==> src/rtl/mem_scanner.sv <==
// Sequential read-out of an 8x5 scratch RAM: walks every entry once per start
// request and publishes sum, maximum (with lowest-address tie-break) and ascending-pair count.
module mem_scanner #(
  parameter int DATA_W = 5,
  parameter int ADR_W  = 3,
  parameter int SUM_W  = 8
) (
  input  logic              clk_manual,
  input  logic              reset_n,
  input  logic              start,
  input  logic [DATA_W-1:0] rd_data,
  input  logic [DATA_W-1:0] rd_data_next,
  output logic [ADR_W-1:0]  rd_adr,
  output logic [SUM_W-1:0]  sum,
  output logic [DATA_W-1:0] max_val,
  output logic [ADR_W-1:0]  max_adr,
  output logic [ADR_W:0]    asc_count,
  output logic              busy,
  output logic              done
);

  typedef enum logic [1:0] {
    S_IDLE = 2'd0,
    S_SCAN = 2'd1,
    S_DONE = 2'd2
  } state_t;

  state_t            r_state;
  logic [ADR_W-1:0]  r_rd_adr;
  logic [SUM_W-1:0]  r_sum_acc;
  logic [DATA_W-1:0] r_max_acc;
  logic [ADR_W-1:0]  r_max_adr_acc;
  logic [ADR_W:0]    r_asc_acc;
  logic [SUM_W-1:0]  r_sum;
  logic [DATA_W-1:0] r_max_val;
  logic [ADR_W-1:0]  r_max_adr;
  logic [ADR_W:0]    r_asc_count;
  logic              r_busy;
  logic              r_done;

  logic              w_last;
  logic              w_take_max;
  logic              w_asc_inc;
  logic [SUM_W-1:0]  w_sum_nxt;
  logic [DATA_W-1:0] w_max_nxt;
  logic [ADR_W-1:0]  w_max_adr_nxt;
  logic [ADR_W:0]    w_asc_nxt;

  function automatic logic [SUM_W-1:0] zext_sum(input logic [DATA_W-1:0] d);
    return {{(SUM_W-DATA_W){1'b0}}, d};
  endfunction

  // Accumulator values including the entry currently presented by the RAM.
  always_comb begin
    w_last        = (r_rd_adr == {ADR_W{1'b1}});
    w_take_max    = (r_rd_adr == '0) || (rd_data > r_max_acc);
    w_asc_inc     = !w_last && (rd_data_next > rd_data);
    w_sum_nxt     = r_sum_acc + zext_sum(rd_data);
    w_max_nxt     = w_take_max ? rd_data  : r_max_acc;
    w_max_adr_nxt = w_take_max ? r_rd_adr : r_max_adr_acc;
    w_asc_nxt     = r_asc_acc + {{ADR_W{1'b0}}, w_asc_inc};
  end

  always_ff @(posedge clk_manual) begin
    if (!reset_n) begin
      r_state       <= S_IDLE;
      r_rd_adr      <= '0;
      r_sum_acc     <= '0;
      r_max_acc     <= '0;
      r_max_adr_acc <= '0;
      r_asc_acc     <= '0;
      r_sum         <= '0;
      r_max_val     <= '0;
      r_max_adr     <= '0;
      r_asc_count   <= '0;
      r_busy        <= 1'b0;
      r_done        <= 1'b0;
    end else begin
      case (r_state)
        S_IDLE: begin
          r_rd_adr <= '0;
          r_done   <= 1'b0;
          r_busy   <= 1'b0;
          if (start) begin
            r_sum_acc     <= '0;
            r_max_acc     <= '0;
            r_max_adr_acc <= '0;
            r_asc_acc     <= '0;
            r_busy        <= 1'b1;
            r_state       <= S_SCAN;
          end
        end
        S_SCAN: begin
          r_sum_acc     <= w_sum_nxt;
          r_max_acc     <= w_max_nxt;
          r_max_adr_acc <= w_max_adr_nxt;
          r_asc_acc     <= w_asc_nxt;
          if (w_last) begin
            // Results are published only here, so no partial scan is ever visible.
            r_sum       <= w_sum_nxt;
            r_max_val   <= w_max_nxt;
            r_max_adr   <= w_max_adr_nxt;
            r_asc_count <= w_asc_nxt;
            r_done      <= 1'b1;
            r_rd_adr    <= '0;
            r_state     <= S_DONE;
          end else begin
            r_rd_adr <= r_rd_adr + 1'b1;
          end
        end
        S_DONE: begin
          r_done  <= 1'b0;
          r_busy  <= 1'b0;
          r_state <= S_IDLE;
        end
        default: begin
          r_done   <= 1'b0;
          r_busy   <= 1'b0;
          r_rd_adr <= '0;
          r_state  <= S_IDLE;
        end
      endcase
    end
  end

  assign rd_adr    = r_rd_adr;
  assign sum       = r_sum;
  assign max_val   = r_max_val;
  assign max_adr   = r_max_adr;
  assign asc_count = r_asc_count;
  assign busy      = r_busy;
  assign done      = r_done;

endmodule

==> config.mk <==
export PLATFORM = ihp-sg13g2
export DESIGN_NAME = mem_scanner
export DESIGN_NICKNAME = d
export VERILOG_FILES = /design/src/rtl/mem_scanner.sv
export SDC_FILE = /design/constraint.sdc
export NUM_CORES = 1
export LEC_CHECK = 0
export BUFFER_PORTS_ARGS = -buffer_cell sg13g2_buf_2
export CAP_MARGIN = 20
export CORE_MARGIN = 20
export CORE_UTILIZATION = 43
export CTS_CLUSTER_SIZE = 5
export DETAILED_ROUTE_END_ITERATION = 10
export HOLD_SLACK_MARGIN = 0.02
export PLACE_DENSITY_LB_ADDON = 0.05
export SETUP_SLACK_MARGIN = 0.05
export SLEW_MARGIN = 40
export SYNTH_ARGS = -nofsm -noshare
export SYNTH_HDL_FRONTEND = slang
export SYNTH_SLANG_ARGS = --single-unit
==> constraint.sdc <==
create_clock -name clk_manual -period 4.7 [get_ports clk_manual]
set_clock_uncertainty 0.2 [all_clocks]
set_input_delay 0.94 -clock clk_manual [delete_from_list [all_inputs] [get_ports clk_manual]]
set_output_delay 0.94 -clock clk_manual [all_outputs]
set_load 0.02 [all_outputs]
==> results of run 1 <==
flip-flops by register name (all words and copies together) (netlist names):
signal,count
r_asc_acc,4
done,1
r_state,2
asc_count,4
rd_adr,3
max_adr,3
r_max_acc,5
busy,1
sum,8
r_sum_acc,8
max_val,5
r_max_adr_acc,3
cells in the final DEF, fill, tap and decap left out, types with 8 or more instances in the layout:
cell,instances
buf_4,9
nand3_1,16
nand2b_1,10
buf_1,22
mux2_1,8
tiehi,47
a21oi_1,29
nor3_1,16
dfrbpq_1,47
nor2_1,34
o21ai_1,46
inv_1,27
nand2_1,26
buf_2,37
per-layer routing:
| layer | GRT usage (%) | routed length, microns | up-vias |
|---|---|---|---|
| Metal1 | - | - | 1334 |
| Metal2 | 14.2 | 4760 | 1043 |
| Metal3 | 10.2 | 4340 | 25 |
| Metal4 | 0 | 125 | 2 |
| Metal5 | 0 | 10 | - |
final cells by class:
class | count | area (sq um)
sequential | 47 | 2300
multi-input combinational | 242 | 2310
clock buffer | 9 | 131
clock inverter | 1 | 5.44
fill | 664 | 5190
tie | 47 | 341
timing repair buffer | 59 | 495
inverter | 26 | 142
cells by family (layout without fill, tap and decap cells):
kind of cell | after synthesis | count (layout) | synth area share (%)
and+or+nand+nor | 137 | 137 | 24.0
AOI/OAI and AO/OA | 88 | 88 | 17.1
other | 1 | 47 | 0.147
xor gates and xnor gates | 9 | 9 | 2.64
DFF | 47 | 47 | 46.5
muxes | 8 | 8 | 2.93
buffers and inverters | 44 | 95 | 6.67
worst reg2reg max path, stage delays in order (launching register included):
cell and delay (ns):
dfrbpq_1 0.21, buf_1 0.16, nand3_1 0.27, nor2_1 0.31, buf_1 0.23, buf_1 0.18, buf_1 0.20, o21ai_1 0.09
a21oi_1 0.07
stage by stage:
step	instance area (sq um)	std cells	hold slack [ns]
after CTS	5730	431	0.102
after detailed placement	5590	421	0.0886
final	5730	431	0.0986
after floorplan	5290	380	0.0732
after global placement	5590	421	0.0860
after global routing	5730	431	0.116
worst min-delay path by stage:
stage                  from      endpoint
4_1_cts              sum[2]        sum[2]
3_3_place_gp         sum[4]        sum[4]
6_report             sum[4]        sum[4]
2_1_floorplan  r_asc_acc[3]  asc_count[3]
5_1_grt              sum[2]        sum[2]
3_5_place_dp         sum[2]        sum[2]
power groups by stage:
stage	clock network, W	logic (W)	registers (W)
4_1_cts	0.000164	0.0000824	0.000570
6_report	0.000157	0.0000826	0.000570
5_1_grt	0.000177	0.0000931	0.000571
2_1_floorplan	0	0.0000631	0.000574
3_3_place_gp	0	0.0000810	0.000577
3_5_place_dp	0	0.0000820	0.000578
==> impl_metrics.env, run 1 <==
export IMPL_seqPwrFrac_pct=70.4
export IMPL_min_period_ns=2.55
export IMPL_critPathBufInv=3
export IMPL_fin_util_pct=52.4
export IMPL_hold_viol=0
export IMPL_die_area_sq_um=21700
export IMPL_fanout_violations=0
export IMPL_remaining_drc_errors=0
export IMPL_io_buffers=37
export IMPL_yosys_cell_types_count=33
export IMPL_cp_slowest_cell="a221oi_1"
export IMPL_timing_final_ws_setup_ns=2.15
export IMPL_ys_warn_count=1
export IMPL_arrival_ns=2.46
export IMPL_r2r_end="max_val[1]"
export IMPL_cts_buffers=9
export IMPL_power_density_nw_per_um2=141
export IMPL_area_delta_synth_final_pct=15.7
export IMPL_syn_inst=334
export IMPL_dpl_hpwl_microns=7310
export IMPL_worst_pin_slew_ns=0.451
export IMPL_n_antenna_cell=0
export IMPL_ant_nets=0
export IMPL_cts_tree="done"
export IMPL_grt_max_degree=9
export IMPL_rows=27
export IMPL_cts_setup_buffers=0
export IMPL_cts_hold_buf=0
export IMPL_setup_viol=0
export IMPL_reg2regPathDepth=8
export IMPL_totalWireLength_microns=9240
export IMPL_cts_sinks=47
export IMPL_path_depth=9
export IMPL_clkPwrFrac_pct=19.4
export IMPL_crit_fanout=8
export IMPL_p_total_w=0.000810
export IMPL_intPower_w=0.000662
export IMPL_ys_flop_type="dfrbpq_1"
export IMPL_antenna_found_initial=0
export IMPL_drt_initial_drc_count=121
export IMPL_synthTopCellsByArea="dfrbpq_1 46%, o21ai_1 8.4%, a21oi_1 5.3%, nor2_1 5.0%, nand2_1 3.8%"
export IMPL_overflow=0
export IMPL_core_area_sq_um=10900
export IMPL_end_kind="register"
export IMPL_synthDominantCellAreaShare_pct=46.5
export IMPL_crit_start="rd_data[1]"
export IMPL_start_kind="input pin"
export IMPL_worstSetupPathType="in -> reg"
export IMPL_gp_congestion=0.480
export IMPL_reg2reg_slack_ns=2.65
export IMPL_cp_cell_sequence="buf_2, buf_1, nor2b_1, o21ai_1, a221oi_1, a221oi_1, buf_1, mux2_1, a21oi_1"
export IMPL_tapCellCount=0
export IMPL_synth_top_area_cell="dfrbpq_1"
export IMPL_rsz0062_at_grt="no"
export IMPL_clockBufferDepth=2
export IMPL_synth_seq_area_share_pct=46.5
export IMPL_dieHeight_microns=147
export IMPL_power_frac_comb_pct=10.2
export IMPL_slew_headroom_pct=82.0
export IMPL_fmax_mhz=391
export IMPL_hold_path_class="reg -> reg"
export IMPL_yosysMostFrequentCell="dfrbpq_1"
export IMPL_r2r_start="rd_adr[0]"
export IMPL_fin_crit_sh_pct=54.3
export IMPL_via_per_inst=5.58
export IMPL_die_w_microns=147
export IMPL_max_stage_delay_ns=0.43
export IMPL_pre_cts_ws_ns=1.90
export IMPL_switching_share_pct=18.2
export IMPL_firstDrtPassIters=4
export IMPL_whs_path_depth=2
export IMPL_p_leak_nw=341
export IMPL_vias=2404
export IMPL_track_usage_pct=5.97
export IMPL_tns_ns=0
export IMPL_htreeDepth=3
export IMPL_grt_pass1_vias=2436
export IMPL_syn_area_per_cell_sq_um=14.8
export IMPL_routedWlPerCell_microns=21.4
export IMPL_run_status="finished, final reports clean"
export IMPL_drive_gt1_share_pct=11.6
export IMPL_crit_family="compound AO/OA/AOI/OAI gates"
export IMPL_initial_core_util_pct=45.3
export IMPL_cts_resized=0
export IMPL_endpoint="max_val[1]"
export IMPL_num_io_pins=38
export IMPL_synth_seq_cells=47
export IMPL_slew_violations=0
export IMPL_p_sw_w=0.000147
export IMPL_path_clk_slew_ns=0.05
export IMPL_grt_pass1_wl_microns=14700
export IMPL_synth_common_cells="47 x dfrbpq_1, 46 x o21ai_1, 34 x nor2_1"
export IMPL_clock_latency_ns=0.23
export IMPL_netlist_area_sq_um=4950
export IMPL_nets=445
export IMPL_drv_cap=0
export IMPL_cts_root_buf="buf_4"
export IMPL_irDropWorstVdd_mv=1.15
export IMPL_critPathRequiredTime_ns=4.60
(Power assumes the default switching activity.)
==> run 2: changes to the inputs <==
==> constraint.sdc (replaced) <==
create_clock -name clk_manual -period 2.2 [get_ports clk_manual]
set_clock_uncertainty 0.2 [all_clocks]
set_input_delay 0.44 -clock clk_manual [delete_from_list [all_inputs] [get_ports clk_manual]]
set_output_delay 0.44 -clock clk_manual [all_outputs]
set_load 0.02 [all_outputs]
==> impl_metrics.env, run 2 (synthesized netlist as in run 1, its figures left out) <==
export IMPL_run_status="finished, final reports clean"
export IMPL_initial_core_util_pct=45.3
export IMPL_die_area_sq_um=21700
export IMPL_tns_ns=0
export IMPL_dpl_hpwl_microns=7640
export IMPL_core_area_sq_um=10900
export IMPL_totalWireLength_microns=9690
export IMPL_nets=452
export IMPL_final_cells=438
export IMPL_arrival_ns=1.59
export IMPL_r2r_end="r_max_adr_acc[1]"
export IMPL_end_kind="register"
export IMPL_worstSetupPathType="in -> reg"
export IMPL_min_period_ns=1.68
export IMPL_hold_path_class="reg -> reg"
export IMPL_overflow=0
export IMPL_n_antenna_cell=0
export IMPL_antenna_found_initial=0
export IMPL_power_density_nw_per_um2=299
export IMPL_setup_viol=0
export IMPL_tapCellCount=0
export IMPL_drive_gt1_share_pct=12.1
export IMPL_fin_crit_sh_pct=76.4
export IMPL_slew_headroom_pct=83.1
export IMPL_cts_hold_buf=0
export IMPL_cts_setup_buffers=0
export IMPL_whs_path_depth=2
export IMPL_reg2reg_slack_ns=0.53
export IMPL_num_io_pins=38
export IMPL_path_clk_slew_ns=0.05
export IMPL_firstDrtPassIters=4
export IMPL_routedWlPerCell_microns=22.1
export IMPL_grt_pass1_vias=2437
export IMPL_worst_pin_slew_ns=0.424
export IMPL_track_usage_pct=6.14
export IMPL_grt_max_degree=9
export IMPL_via_per_inst=5.57
export IMPL_layout_common_cells="47 x dfrbpq_1, 47 x tiehi, 46 x o21ai_1"
export IMPL_vias=2441
export IMPL_r2r_start="rd_adr[1]"
export IMPL_dieHeight_microns=147
export IMPL_crit_fanout=7
export IMPL_min_from="done"
export IMPL_placed_cells_incl_taps=428
export IMPL_timing_final_ws_setup_ns=0.520
export IMPL_slew_violations=0
export IMPL_drv_cap=0
export IMPL_clockBufferDepth=2
export IMPL_hold_end="done"
export IMPL_clock_latency_ns=0.23
export IMPL_rows=27
export IMPL_fanout_violations=0
export IMPL_htreeDepth=3
export IMPL_gp_congestion=0.480
export IMPL_io_buffers=37
export IMPL_hold_viol=0
export IMPL_cts_buffers=9
export IMPL_cts_tree="done"
export IMPL_cts_sinks=47
export IMPL_critPathRequiredTime_ns=2.11
export IMPL_remaining_drc_errors=0
export IMPL_cts_root_buf="buf_4"
export IMPL_area_delta_synth_final_pct=17.2
export IMPL_reg2regPathDepth=7
export IMPL_crit_start="rd_data[2]"
export IMPL_ant_nets=0
export IMPL_drt_initial_drc_count=108
export IMPL_grt_pass1_wl_microns=15000
export IMPL_fmax_mhz=595
export IMPL_cts_resized=0
export IMPL_die_w_microns=147
export IMPL_irDropWorstVdd_mv=9.84
export IMPL_rsz0062_at_grt="no"
export IMPL_start_kind="input pin"
export IMPL_pre_cts_ws_ns=0.301
export IMPL_p_leak_nw=334
run 2: changes by cell type in the layout (fill, tap and decap cells not counted), sizes merged:
cell,change
buf,+7
run 2: worst max path at each step:
| stage | endpoint | cells past startpoint |
|---|---|---|
| 2_1_floorplan | sum[7] | 7 |
| 3_3_place_gp | r_asc_acc[3] | 8 |
| 3_5_place_dp | r_asc_acc[0] | 8 |
| 4_1_cts | r_max_adr_acc[1] | 7 |
| 5_1_grt | r_max_adr_acc[1] | 7 |
| 6_report | r_asc_acc[0] | 8 |
run 2: per-layer routing:
metal	track usage, %	wire length (microns)	up-vias
Metal1	-	-	1341
Metal2	15.2	5240	1068
Metal3	9.97	4290	32
Metal4	0.0642	154	0
Metal5	0	0	-
run 2: area by class of cell:
cell class | instances | area (sq um)
fill | 667 | 5120
multi-input combinational | 242 | 2310
sequential | 47 | 2300
timing repair buffer | 66 | 572
tie | 47 | 341
inverter | 26 | 142
clock buffer | 9 | 131
clock inverter | 1 | 5.44
run 2: worst max-delay path, stage by stage:
cell and delay, ns:
buf_2 0.08, buf_1 0.15, nand2b_1 0.12, nand2_1 0.06, a221oi_1 0.35, nor2_1 0.16, o21ai_1 0.12, mux2_1 0.12
run 2: where the power goes:
part | switching, W | internal [W]
sequential | 0.0000236 | 0.00119
clock | 0.000189 | 0.000152
combinational | 0.000110 | 0.0000700
run 2: per-stage QoR:
stage               power, W  util, %  hold slack (ns)  area, sq um
CTS                  0.00175     53.1           0.0992         5810
global route         0.00181     53.1            0.111         5810
finish               0.00174     53.1           0.0976         5810
floorplan            0.00136        -           0.0732         5290
global placement     0.00141     51.9           0.0836         5670
detailed placement   0.00141     51.9           0.0849         5670
==> run 3: changes to the inputs <==
==> constraint.sdc (replaced) <==
create_clock -name clk_manual -period 1.65 [get_ports clk_manual]
set_clock_uncertainty 0.2 [all_clocks]
set_input_delay 0.33 -clock clk_manual [delete_from_list [all_inputs] [get_ports clk_manual]]
set_output_delay 0.33 -clock clk_manual [all_outputs]
set_load 0.02 [all_outputs]
==> impl_metrics.env, run 3 (synthesized netlist as in run 1, its figures left out) <==
export IMPL_run_status="finished, final reports clean"
export IMPL_grt_pass1_wl_microns=15200
export IMPL_n_antenna_cell=0
export IMPL_via_per_inst=5.47
export IMPL_worstSetupPathType="reg -> reg"
export IMPL_cp_slowest_cell="dfrbpq_1"
export IMPL_layout_common_cells="47 x dfrbpq_1, 47 x tiehi, 46 x o21ai_1"
export IMPL_final_area_sq_um=5990
export IMPL_drive_gt1_share_pct=13.3
export IMPL_r2r_end="sum[5]"
export IMPL_reg2reg_slack_ns=0.18
export IMPL_arrival_ns=1.39
export IMPL_core_area_sq_um=10900
export IMPL_r2r_start="r_sum_acc[0]"
export IMPL_gp_congestion=0.494
export IMPL_min_period_ns=1.47
export IMPL_htreeDepth=3
export IMPL_track_usage_pct=6.17
export IMPL_nets=474
export IMPL_clock_latency_ns=0.23
export IMPL_max_stage_delay_ns=0.23
export IMPL_grt_max_degree=9
export IMPL_die_w_microns=147
export IMPL_slew_headroom_pct=85.9
export IMPL_grt_pass1_vias=2517
export IMPL_power_density_nw_per_um2=387
export IMPL_firstDrtPassIters=4
export IMPL_wl_metal4_microns=160
export IMPL_rows=27
export IMPL_worst_pin_slew_ns=0.352
export IMPL_hold_ws_ns=0.0930
export IMPL_initial_core_util_pct=45.3
export IMPL_rsz0062_at_grt="no"
export IMPL_clkPwrFrac_pct=19.3
export IMPL_final_cells=460
export IMPL_drv_cap=0
export IMPL_die_area_sq_um=21700
export IMPL_fin_crit_sh_pct=89.0
export IMPL_switching_share_pct=18.2
export IMPL_intPower_w=0.00190
export IMPL_cts_buffers=9
export IMPL_end_kind="register"
export IMPL_cts_tree="done"
export IMPL_min_from="start"
export IMPL_ant_nets=0
export IMPL_path_clk_slew_ns=0.05
export IMPL_overflow=0
export IMPL_drt_initial_drc_count=93
export IMPL_slew_violations=0
export IMPL_io_buffers=37
export IMPL_metal3WireLength_microns=4410
export IMPL_cts_root_buf="buf_4"
export IMPL_p_sw_w=0.000422
export IMPL_setup_viol=0
export IMPL_vias=2514
export IMPL_wl_metal2_microns=4980
export IMPL_tapCellCount=0
export IMPL_fin_util_pct=54.8
export IMPL_p_leak_nw=327
export IMPL_reg2regPathDepth=7
export IMPL_seqPwrFrac_pct=70.0
export IMPL_placed_cells_incl_taps=447
export IMPL_hold_viol=0
export IMPL_critPathRequiredTime_ns=1.57
export IMPL_cp_cell_sequence="and2_1, a221oi_1, buf_1, o21ai_1, nand3_1, nor4_1, nand3b_1"
export IMPL_hold_end="busy"
export IMPL_hold_path_class="in -> reg"
export IMPL_irDropWorstVdd_mv=3.64
export IMPL_postPlaceCellArea_sq_um=5820
export IMPL_cts_hold_buf=0
export IMPL_cts_sinks=47
export IMPL_clockBufferDepth=2
export IMPL_p_total_w=0.00232
export IMPL_antenna_found_initial=0
export IMPL_power_frac_comb_pct=10.7
export IMPL_dieHeight_microns=147
export IMPL_fanout_violations=0
export IMPL_fillers=661
export IMPL_start_kind="register"
export IMPL_crit_fanout=5
export IMPL_fmax_mhz=681
export IMPL_area_delta_synth_final_pct=20.8
export IMPL_remaining_drc_errors=0
export IMPL_routedWlPerCell_microns=20.8
export IMPL_totalWireLength_microns=9550
export IMPL_dpl_hpwl_microns=7790
export IMPL_whs_path_depth=3
export IMPL_num_io_pins=38
[run 3: power groups by stage]
stage,Clock [W],Combinational [W],Sequential [W]
after floorplan,0,0.000180,0.00164
after global routing,0.000506,0.000280,0.00163
after detailed placement,0,0.000246,0.00164
final,0.000448,0.000248,0.00162
after global placement,0,0.000244,0.00164
after CTS,0.000470,0.000247,0.00162
[run 3: cell type report]
type / instances / area, sq um / share of cell area, %
multi-input cells: 242 / 2310 / 38.6
repair buffers: 88 / 751 / 12.5
clock buffers: 9 / 131 / 2.18
tie cells: 47 / 341 / 5.70
flip-flops and latches: 47 / 2300 / 38.5
inverters: 26 / 142 / 2.36
clock inverters: 1 / 5.44 / 0.0909
[run 3: stage by stage]
| stage | setup slack (ns) | TNS, ns |
|---|---|---|
| floorplan | 0.0760 | 0 |
| global placement | 0.0113 | 0 |
| detailed placement | -0.0287 | -0.111 |
| CTS | 0.153 | 0 |
| global route | 0.0507 | 0 |
| finish | 0.181 | 0 |
[run 3: how the worst max path moves through the flow]
stage                       to  depth (start not counted)    startpoint
floorplan               sum[7]                          7    rd_data[1]
global placement        sum[7]                          7    rd_data[1]
detailed placement  max_val[0]                          8    rd_data[1]
CTS                 max_val[2]                          7     rd_adr[2]
global route        max_val[3]                          7     rd_adr[0]
finish                  sum[5]                          7  r_sum_acc[0]
[run 3: routing by layer]
layer   vias up  GRT usage [%]  part of all wire, %
Metal1     1386              -                    -
Metal2     1094           14.9                   52
Metal3       34           10.3                   46
Metal4        0              0                  1.7
Metal5        -              0                    0
[run 3: worst max-delay path: cells and delay by family, from the launching register on]
kind	cells	cell delay, ns
AND/OR/NAND/NOR	4	0.56
flip-flops	1	0.23
AO/OA/AOI/OAI	2	0.23
buffers and inverters	1	0.14
[run 3: timing repair]
item | CTS | global route
endpoints found under the hold margin | 0 | 0
gates resized for setup | 0 | 0
setup buffers | 0 | 3
setup endpoints to repair | 0 | 4
